## src/rtl/network_sequencer.sv

```systemverilog
// Sequences one inference through the bitstream network: latch inputs, clear the
// stochastic state, run a fixed stream window, strobe capture, return the result.
module network_sequencer #(
    parameter int INPUT_SIZE     = 2,
    parameter int OUTPUT_SIZE    = 1,
    parameter int STREAM_LEN     = 256,
    parameter int RESULT_LATENCY = 1
) (
    input  logic               clk,
    input  logic               n_rst,
    input  logic               req_valid,
    output logic               req_ready,
    input  logic signed [31:0] req_data [INPUT_SIZE],
    input  logic               abort,
    output logic               resp_valid,
    input  logic               resp_ready,
    output logic signed [31:0] resp_data [OUTPUT_SIZE],
    output logic               busy,
    output logic               net_n_rst,
    output logic signed [31:0] net_input [INPUT_SIZE],
    output logic               net_compute,
    input  logic signed [31:0] net_output [OUTPUT_SIZE]
);

    if (STREAM_LEN < 1) begin : g_bad_stream_len
        $error("network_sequencer: STREAM_LEN must be >= 1");
    end
    if (RESULT_LATENCY < 1) begin : g_bad_result_latency
        $error("network_sequencer: RESULT_LATENCY must be >= 1");
    end

    localparam int MAX_CNT = (STREAM_LEN > RESULT_LATENCY) ? STREAM_LEN : RESULT_LATENCY;
    localparam int CNT_W   = $clog2(MAX_CNT + 1);
    localparam logic [CNT_W-1:0] RUN_LAST  = CNT_W'(STREAM_LEN - 1);
    localparam logic [CNT_W-1:0] WAIT_LAST = CNT_W'(RESULT_LATENCY - 1);

    typedef enum logic [2:0] {
        ST_IDLE    = 3'd0,
        ST_CLEAR   = 3'd1,
        ST_RUN     = 3'd2,
        ST_CAPTURE = 3'd3,
        ST_WAIT    = 3'd4,
        ST_RESP    = 3'd5
    } state_t;

    state_t             state_r;
    state_t             state_nxt_s;
    logic [CNT_W-1:0]   cnt_r;
    logic [CNT_W-1:0]   cnt_nxt_s;
    logic               flush_r;
    logic               flush_nxt_s;
    logic               accept_s;
    logic               capture_s;
    logic signed [31:0] net_input_r [INPUT_SIZE];
    logic signed [31:0] resp_data_r [OUTPUT_SIZE];

    // Next-state, counter and load-enable decode; abort overrides every other transition.
    always_comb begin
        state_nxt_s = state_r;
        cnt_nxt_s   = cnt_r;
        flush_nxt_s = 1'b0;
        accept_s    = 1'b0;
        capture_s   = 1'b0;
        if (abort && (state_r != ST_IDLE)) begin
            // Flush: one CLEAR cycle flagged so that it falls back to IDLE.
            state_nxt_s = ST_CLEAR;
            cnt_nxt_s   = {CNT_W{1'b0}};
            flush_nxt_s = 1'b1;
        end else begin
            case (state_r)
                ST_IDLE: begin
                    if (req_valid) begin
                        accept_s    = 1'b1;
                        state_nxt_s = ST_CLEAR;
                    end else begin
                        state_nxt_s = ST_IDLE;
                    end
                end
                ST_CLEAR: begin
                    cnt_nxt_s = {CNT_W{1'b0}};
                    if (flush_r) begin
                        state_nxt_s = ST_IDLE;
                    end else begin
                        state_nxt_s = ST_RUN;
                    end
                end
                ST_RUN: begin
                    if (cnt_r == RUN_LAST) begin
                        state_nxt_s = ST_CAPTURE;
                        cnt_nxt_s   = {CNT_W{1'b0}};
                    end else begin
                        cnt_nxt_s   = cnt_r + CNT_W'(1);
                    end
                end
                ST_CAPTURE: begin
                    state_nxt_s = ST_WAIT;
                    cnt_nxt_s   = {CNT_W{1'b0}};
                end
                ST_WAIT: begin
                    if (cnt_r == WAIT_LAST) begin
                        capture_s   = 1'b1;
                        state_nxt_s = ST_RESP;
                        cnt_nxt_s   = {CNT_W{1'b0}};
                    end else begin
                        cnt_nxt_s   = cnt_r + CNT_W'(1);
                    end
                end
                ST_RESP: begin
                    if (resp_ready) begin
                        state_nxt_s = ST_IDLE;
                    end else begin
                        state_nxt_s = ST_RESP;
                    end
                end
                default: begin
                    state_nxt_s = ST_IDLE;
                    cnt_nxt_s   = {CNT_W{1'b0}};
                end
            endcase
        end
    end

    // State, window counter and flush flag registers.
    always_ff @(posedge clk or negedge n_rst) begin
        if (!n_rst) begin
            state_r <= ST_IDLE;
            cnt_r   <= {CNT_W{1'b0}};
            flush_r <= 1'b0;
        end else begin
            state_r <= state_nxt_s;
            cnt_r   <= cnt_nxt_s;
            flush_r <= flush_nxt_s;
        end
    end

    // Network inputs: loaded on acceptance only, held across responses and aborts.
    always_ff @(posedge clk or negedge n_rst) begin
        if (!n_rst) begin
            for (int i = 0; i < INPUT_SIZE; i++) begin
                net_input_r[i] <= 32'sd0;
            end
        end else if (accept_s) begin
            for (int i = 0; i < INPUT_SIZE; i++) begin
                net_input_r[i] <= req_data[i];
            end
        end
    end

    // Result capture on the last WAIT cycle.
    always_ff @(posedge clk or negedge n_rst) begin
        if (!n_rst) begin
            for (int i = 0; i < OUTPUT_SIZE; i++) begin
                resp_data_r[i] <= 32'sd0;
            end
        end else if (capture_s) begin
            for (int i = 0; i < OUTPUT_SIZE; i++) begin
                resp_data_r[i] <= net_output[i];
            end
        end
    end

    // Global reset also holds the network in reset.
    assign net_n_rst   = n_rst & (state_r != ST_CLEAR);
    assign req_ready   = (state_r == ST_IDLE);
    assign busy        = (state_r != ST_IDLE);
    assign resp_valid  = (state_r == ST_RESP);
    assign net_compute = (state_r == ST_CAPTURE);
    assign net_input   = net_input_r;
    assign resp_data   = resp_data_r;

endmodule

```

## config.mk

```make
export PLATFORM = ihp-sg13g2
export DESIGN_NAME = network_sequencer
export DESIGN_NICKNAME = d
export VERILOG_FILES = /design/src/rtl/network_sequencer.sv
export SDC_FILE = /design/constraint.sdc
export NUM_CORES = 1
export LEC_CHECK = 0
export BUFFER_PORTS_ARGS = -buffer_cell sg13g2_buf_2
export CAP_MARGIN = 20
export CORE_ASPECT_RATIO = 2
export CORE_MARGIN = 18
export CORE_UTILIZATION = 30
export DETAILED_ROUTE_END_ITERATION = 8
export GPL_ROUTABILITY_DRIVEN = 1
export SLEW_MARGIN = 40
export SYNTH_ARGS = -nofsm -noshare
export SYNTH_HDL_FRONTEND = slang
export SYNTH_SLANG_ARGS = --single-unit
```

## constraint.sdc

```tcl
create_clock -name clk -period 1.5 [get_ports clk]
set_input_delay 0.3 -clock clk [delete_from_list [all_inputs] [get_ports clk]]
set_output_delay 0.3 -clock clk [all_outputs]
set_load 0.005 [all_outputs]
```

==> results of run 1 <==
stage by stage:
step	hold WS (ps)	setup WS, ps	instance area, um^2
after floorplan	286	203	8110
after global placement	297	110	10100
after detailed placement	303	110	10100
after CTS	163	38.9	10900
after global routing	151	12.2	10900
final	190	129	10900
layout make-up:
type                            count  share of cell area [%]
Sequential cell                   109                    49.0
Multi-Input combinational cell    172                    23.3
Timing Repair Buffer              245                    20.2
Clock buffer                       17                    6.87
Inverter                            9                   0.483
Clock inverter                      3                   0.150
cell families (layout without fill, tap and decap cells):
logic type / Yosys count / after routing / synth area share, %
XOR/XNOR: 3 / 3 / 0.537
AND/OR/NAND/NOR: 49 / 49 / 6.11
AO/OA/AOI/OAI: 23 / 23 / 2.97
buffers and inverters: 24 / 274 / 2.82
flip-flops: 109 / 109 / 65.9
multiplexers: 97 / 97 / 21.7
state kept, by name, summed over array words and instances, names as in the netlist:
signal     count
net_input     64
cnt_r          9
resp_data     32
flush_r        1
state_r        3
cells in the final DEF (no fill, tap or decap), types with 5 or more instances in the layout:
master and instances:
buf_2 209, dfrbpq_1 108, mux2_1 97, buf_1 32
buf_16 16, inv_1 10, nor2_1 9, nand2b_1 8
a21oi_1 7, nor3_1 6, o21ai_1 5, nand3_1 5
a21o_1 5, a22oi_1 5
power breakdown:
part | internal, mW | switching (mW) | total [mW]
logic | 1.60 | 0.997 | 2.59
clock network | 1.60 | 0.827 | 2.43
registers | 5.63 | 0.412 | 6.05
total | 8.83 | 2.24 | 11.1
layer usage:
| metal | up-vias | routed length [um] |
|---|---|---|
| Metal5 | - | 0 |
| Metal4 | 0 | 463 |
| Metal3 | 56 | 8130 |
| Metal2 | 1463 | 9790 |
| Metal1 | 1674 | - |
final timing paths:
check                      slack, ps  cells after the start             to           start
min in group asynchronous        260                      1  net_input[10]           n_rst
max in group asynchronous        760                      3  resp_data[28]           n_rst
setup / recovery                 130                      5      net_n_rst      state_r[1]
hold reg to reg                  310                      3     state_r[1]         flush_r
setup reg to reg                 140                      6  resp_data[21]        cnt_r[3]
hold / removal                   190                      2  resp_data[20]  net_output[20]
repair_timing:
| action | in CTS | in global routing |
|---|---|---|
| hold buffers | 0 | 0 |
| gates resized for setup | 0 | 2 |
| hold endpoints to repair | 0 | 0 |
| setup endpoints to repair | 0 | 3 |
critical path, cell delays in order, from the launching register on:
cell	delay (ps)
dfrbpq_1	230
buf_1	140
nand2b_1	170
o21ai_1	120
inv_1	50
buf_2	80
==> flow_summary.yaml, run 1 <==
power:
  powerDensity_nw_per_um2: 1020
  peakVddDrop_mv: 11.8
  total_power_mw: 11.1
  leakagePower_nw: 1070
global_routing:
  globalRoutemetal4Util_pct: 0.178
  grt_pass1_wl_mm: 27.3
  use_metal2_pct: 15.8
  grt_max_degree: 17
  antenna_found_initial: 0
  grtUsagemetal3_pct: 9.28
  grt_pass1_vias: 3484
  grt_busiest_layer: "Metal2"
  grt_usage_pct: 6.11
  gr-total-overflow: 0
outcome:
  status: "finished, violations left"
  violations: "max-fanout violations"
clocking:
  clockRootBuffer: "buf_8"
  clk_latency_ps: 300
  cts-buffers-inserted: 17
  path_clk_slew_ps: 30
  cts_tree: "built"
  htreeDepth: 4
  clock-sinks: 109
  clockBufferDepth: 2
  cts_setup_buffers: 0
timing:
  maxSlewViolCount: 0
  tns_ps: 0
  rsz0062_at_grt: "no"
  post-route-period-util_pct: 91.4
  period_needed_ps: 1370
  setup_violations: 0
  drv_fanout: 1
  finalHoldViolations: 0
  clock-skew-final_ps: 7.34
  max_freq_mhz: 730
  slew_headroom_pct: 87.0
  tightest_slew_ps: 327
worst_setup_path:
  cp.required_ps: 1200
  startpoint_type: "flop"
  arrival_ps: 1070
  worst-path-max-fanout: 6
  end_kind: "primary output"
  critical_path_class: "reg2out"
final_layout:
  ff_latch_area_um2: 5340
  instances_no_fill: 555
  antenna_cells: 0
  nFillCells: 1580
  multi_input_area_um2: 2540
  layout.nets: 655
  syn_to_final_growth_pct: 34.5
  utilization_pct: 40.9
  drive_above_1_share_pct: 42.9
die:
  dieArea_um2: 40900
  die_w_um: 152
  io_pins: 202
  start_util_pct: 30.4
  core_um2: 26700
  die_h_um: 269
  num_rows: 61
  n_tap_cell: 0
logic_synthesis:
  yosysMostFrequentCell: "dfrbpq_1"
  synth_area_leaders: "dfrbpq_1 (66%), mux2_1 (22%), buf_8 (1.2%)"
  synth.avg_cell_area_um2: 26.6
  synthCells: 305
  synth.distinct_cells: 28
  postSynthNetCount: 406
  synth_warnings: 1
  syn_area_um2: 8110
  synth_top_area_share_pct: 65.9
  synth_commonest_cells: "dfrbpq_1 (109), mux2_1 (97), buf_1 (10)"
  synth_top_cell_by_area: "dfrbpq_1"
  synth_ff_type: "dfrbpq_1"
  synth-seq-area-share_pct: 65.9
  synth_seq_cells: 109
run:
  maxCapViolCount: 0
route:
  wl_per_cell_um: 33.1
  first_iter_violations: 119
  drt_pass1_iterations: 4
  num_vias: 3193
  totalWireLength_mm: 18.4
  drcViolationCount: 0
  antenna_left: 0
  vias_per_cell: 5.75
placement:
  port_buffers: 201
  place.gp.congestion: 0.599
  dp.cells: 535
  dpl.hpwl_mm: 15.1
hold_path:
  hp-class: "in2reg"
Note: power is estimated with default switching activity, not from simulation.
==> run 2: changes to the inputs <==
==> constraint.sdc (replaced) <==
create_clock -name clk -period 1.5 [get_ports clk]
set_input_delay 0.375 -clock clk [delete_from_list [all_inputs] [get_ports clk]]
set_output_delay 0.375 -clock clk [all_outputs]
set_load 0.005 [all_outputs]
==> flow_summary.yaml, run 2 (synthesis gave the netlist of run 1 again) <==
die:
  n_tap_cell: 0
  die_h_um: 269
  die_w_um: 152
  core_um2: 26700
  dieArea_um2: 40900
  num_rows: 61
  start_util_pct: 30.4
  io_pins: 202
worst_setup_path:
  slowest_delay_ps: 220
  worstReg2RegStart: "cnt_r[4]"
  worstPathCellList: "nor4_2, nand4_1, nor4_2, buf_8, buf_2, mux2_1"
  cp_common_cell: "nor4_2"
  crit_family: "simple AND/OR/NAND/NOR gates"
  rr_worst_depth: 6
  r2r_setup_slack_ps: 150
  end_kind: "flop"
  worst-path-max-fanout: 8
  critical_path_class: "reg2reg"
  cp.required_ps: 1670
  r2r_end: "resp_data[18]"
  arrival_ps: 1530
  slowest_stage: "dfrbpq_1"
  crit_buf_inv: 2
  startpoint_type: "flop"
route:
  antenna_left: 0
  drt-metal2-wl_mm: 9.89
  num_vias: 3117
  drt_pass1_iterations: 4
  wl_metal4_um: 178
  first_iter_violations: 89
  totalWireLength_mm: 18.2
  wl_per_cell_um: 32.4
  drcViolationCount: 0
  vias_per_cell: 5.55
  route.metal3.wl_mm: 8.12
placement:
  dpl_worst_slack_ps: 42.9
  place.gp.congestion: 0.588
  dp.cells: 541
  dpl.hpwl_mm: 14.9
  port_buffers: 201
  dpl_cell_area_um2: 10200
hold_path:
  hp-class: "in2reg"
  min_to: "state_r[2]"
  whs_path_depth: 2
  holdCritStartpoint: "abort"
clocking:
  clockRootBuffer: "buf_8"
  clk_latency_ps: 300
  cts_tree: "built"
  cts-resized-gates: 0
  path_clk_slew_ps: 30
  cts-buffers-inserted: 17
  htreeDepth: 4
  clock-sinks: 109
  clockBufferDepth: 2
final_layout:
  multi_input_area_um2: 2540
  drive_above_1_share_pct: 42.9
  ff_latch_area_um2: 5340
  largest_register_ff_count: 64
  layout.nets: 662
  syn_to_final_growth_pct: 35.4
  design_area_um2: 11000
  nFillCells: 1594
  utilization_pct: 41.1
  final_cell_mix: "buf_2 (212), dfrbpq_1 (109), mux2_1 (97)"
  antenna_cells: 0
  final_common_cell: "buf_2"
  instances_no_fill: 562
power:
  powerDensity_nw_per_um2: 1010
  leakagePower_nw: 1060
  peakVddDrop_mv: 9.52
timing:
  max_freq_mhz: 739
  maxSlewViolCount: 0
  setup_violations: 0
  slew_headroom_pct: 88.1
  timing.final.ws_setup_ps: 146
  tns_ps: 0
  rsz0062_at_grt: "no"
  drv_fanout: 1
  finalHoldViolations: 0
  tightest_slew_ps: 300
  post-route-period-util_pct: 90.3
  period_needed_ps: 1350
  clock-skew-final_ps: 14.8
outcome:
  violations: "max-fanout violations"
  status: "finished, violations left"
run:
  maxCapViolCount: 0
global_routing:
  grt_pass1_vias: 3519
  antenna_found_initial: 0
  grt_pass1_wl_mm: 27.1
  grt_max_degree: 17
  gr-total-overflow: 0
  grt_usage_pct: 6.03
## run 2: worst register-to-register path, delay by kind of cell, from the launching register on
kind          cells  stage delay (ps)
flops             1              220
simple gates      3              530
mux               1              190
buf+inv           2              290
## run 2: area by class of cell
type                            instances  share of cell area, %
Sequential cell                       109                   48.7
Multi-Input combinational cell        172                   23.1
Timing Repair Buffer                  252                   20.7
Clock buffer                           17                   6.83
Inverter                                9                  0.479
Clock inverter                          3                  0.149
## run 2: repair_timing
action | CTS | global route
setup buffers | 0 | 1
setup endpoints to repair | 0 | 9
hold buffers | 0 | 0
## run 2: worst max path at each step
stage / from / end / cells past startpoint
floorplan: cnt_r[3] / resp_data[10] / 5
global placement: abort / resp_data[11] / 6
detailed placement: n_rst / net_input[41] / 5
CTS: cnt_r[4] / resp_data[19] / 6
global route: cnt_r[4] / resp_data[11] / 6
finish: cnt_r[4] / resp_data[18] / 6
## run 2: report_power, final
part	switching (mW)	internal, mW
Combinational	0.983	1.60
Sequential	0.410	5.63
Clock	0.826	1.60
Total	2.22	8.84
## run 2: layer usage
layer,vias up,part of all wire (%),global-route usage [%]
Metal5,-,0,0
Metal4,0,0.98,0
Metal3,19,45,9.42
Metal2,1413,54,15.4
Metal1,1685,-,-
## run 2: stage by stage
stage	hold WS, ps	power [mW]
floorplan	286	7.25
global placement	308	8.65
detailed placement	308	8.72
CTS	210	11.2
global route	209	11.6
finish	255	11.1
==> run 3: changes to the inputs <==
--- a/config.mk
+++ b/config.mk
@@ -5,12 +5,12 @@
 export SDC_FILE = /design/constraint.sdc
 export NUM_CORES = 1
 export LEC_CHECK = 0
-export BUFFER_PORTS_ARGS = -buffer_cell sg13g2_buf_2
 export CAP_MARGIN = 20
 export CORE_ASPECT_RATIO = 2
 export CORE_MARGIN = 18
 export CORE_UTILIZATION = 30
 export DETAILED_ROUTE_END_ITERATION = 8
+export DONT_BUFFER_PORTS = 1
 export GPL_ROUTABILITY_DRIVEN = 1
 export SLEW_MARGIN = 40
 export SYNTH_ARGS = -nofsm -noshare
==> constraint.sdc (replaced) <==
create_clock -name clk -period 1.2 [get_ports clk]
set_input_delay 0.3 -clock clk [delete_from_list [all_inputs] [get_ports clk]]
set_output_delay 0.3 -clock clk [all_outputs]
set_load 0.005 [all_outputs]
==> flow_summary.yaml, run 3 (synthesis gave the netlist of run 1 again) <==
worst_setup_path:
  slowest_stage: "dfrbpq_1"
  crit_family: "buffers and inverters"
  crit_buf_inv: 3
  cp.required_ps: 900
  startpoint_type: "flop"
  slowest_delay_ps: 210
  arrival_ps: 910
  worstPathCellList: "buf_8, buf_2, inv_1, and3_2"
  critical_path_class: "reg2out"
  end_kind: "primary output"
  worst-path-max-fanout: 6
placement:
  dpl_cell_area_um2: 8370
  place.gp.congestion: 0.570
  dpl.hpwl_mm: 12.3
  port_buffers: 0
  dpl_worst_slack_ps: -50.9
final_layout:
  final_common_cell: "dfrbpq_1"
  ff_latch_area_um2: 5350
  drive_above_1_share_pct: 15.7
  layout.nets: 458
  nFillCells: 1605
  design_area_um2: 9460
  multi_input_area_um2: 2560
  final_cell_mix: "dfrbpq_1 (105), mux2_1 (97), buf_1 (35)"
  largest_register_ff_count: 64
  antenna_cells: 0
  syn_to_final_growth_pct: 16.7
  utilization_pct: 35.5
timing:
  post-route-period-util_pct: 101
  period_needed_ps: 1210
  rsz0062_at_grt: "yes"
  maxSlewViolCount: 0
  setup_violations: 2
  tightest_slew_ps: 266
  drv_fanout: 1
  timing.final.ws_setup_ps: -7.51
  slew_headroom_pct: 89.4
  tns_ps: -8.98
  finalHoldViolations: 0
  max_freq_mhz: 828
  clock-skew-final_ps: 3.64
global_routing:
  grt_usage_pct: 5.34
  gr-total-overflow: 0
  grt_pass1_vias: 2692
  antenna_found_initial: 0
  grt_pass1_wl_mm: 23.6
  grt_max_degree: 111
route:
  drt_pass1_iterations: 4
  antenna_left: 0
  drcViolationCount: 0
  totalWireLength_mm: 15.9
  wl_metal4_um: 297
  drt-metal2-wl_mm: 9.07
  wl_per_cell_um: 43.1
  route.metal3.wl_mm: 6.57
  first_iter_violations: 125
  dr.max_layer_used: "Metal4"
  vias_per_cell: 6.81
  num_vias: 2518
run:
  maxCapViolCount: 0
clocking:
  clock-sinks: 109
  cts-buffers-inserted: 17
  clockBufferDepth: 2
  clk_latency_ps: 290
  htreeDepth: 4
  hold_buffers: 0
  path_clk_slew_ps: 30
  cts_tree: "built"
  clockRootBuffer: "buf_8"
die:
  n_tap_cell: 0
  die_h_um: 269
  start_util_pct: 30.4
  die_w_um: 152
  core_um2: 26700
  dieArea_um2: 40900
  num_rows: 61
  io_pins: 202
power:
  powerDensity_nw_per_um2: 1380
  total_power_mw: 13.1
  leakagePower_nw: 1150
  peakVddDrop_mv: 12.5
outcome:
  status: "finished, violations left"
  violations: "max-fanout violations, negative setup slack"
hold_path:
  hp-class: "in2reg"
[run 3: cell types whose count changed in the layout (fill, tap and decap cells not counted), sizes merged]
cell  before  now
buf      269   77
[run 3: timing repair]
action,in CTS,in global routing
pin swaps,5,6
setup endpoints to repair,30,48
setup buffers,8,3
gates resized for setup,19,13
hold endpoints to repair,0,0
[run 3: layout make-up]
| type | count | area share, % |
|---|---|---|
| multi-input cells | 172 | 27.1 |
| flip-flops and latches | 109 | 56.5 |
| inverters | 9 | 0.556 |
| clock buffers | 29 | 8.84 |
| repair buffers | 48 | 6.88 |
| clock inverters | 3 | 0.173 |
[run 3: report_power, final]
group          switching (mW)  internal [mW]
clock                    1.06           2.11
combinational           0.714           1.38
sequential              0.791           7.05
[run 3: worst paths after layout]
kind | start | to | slack, ps | cells after the start
worst max-delay path | state_r[2] | net_compute | -8 | 4
min in group asynchronous | n_rst | net_input[24] | 110 | 0
worst max register to register | cnt_r[3] | resp_data[28] | 0 | 6
worst min-delay path | abort | state_r[1] | 70 | 1
worst min register to register | cnt_r[7] | cnt_r[7] | 310 | 2
max in group asynchronous | n_rst | net_input[9] | 1010 | 0
[run 3: routing by layer]
layer | global-route usage (%) | up-vias
Metal1 | - | 1285
Metal4 | 0 | 0
Metal5 | 0 | -
Metal3 | 7.61 | 49
Metal2 | 14.6 | 1184
[run 3: stage by stage]
stage,hold WS (ps),cells
floorplan,281,305
global placement,299,329
detailed placement,299,330
CTS,55.4,370
global route,44.9,370
finish,66.0,370
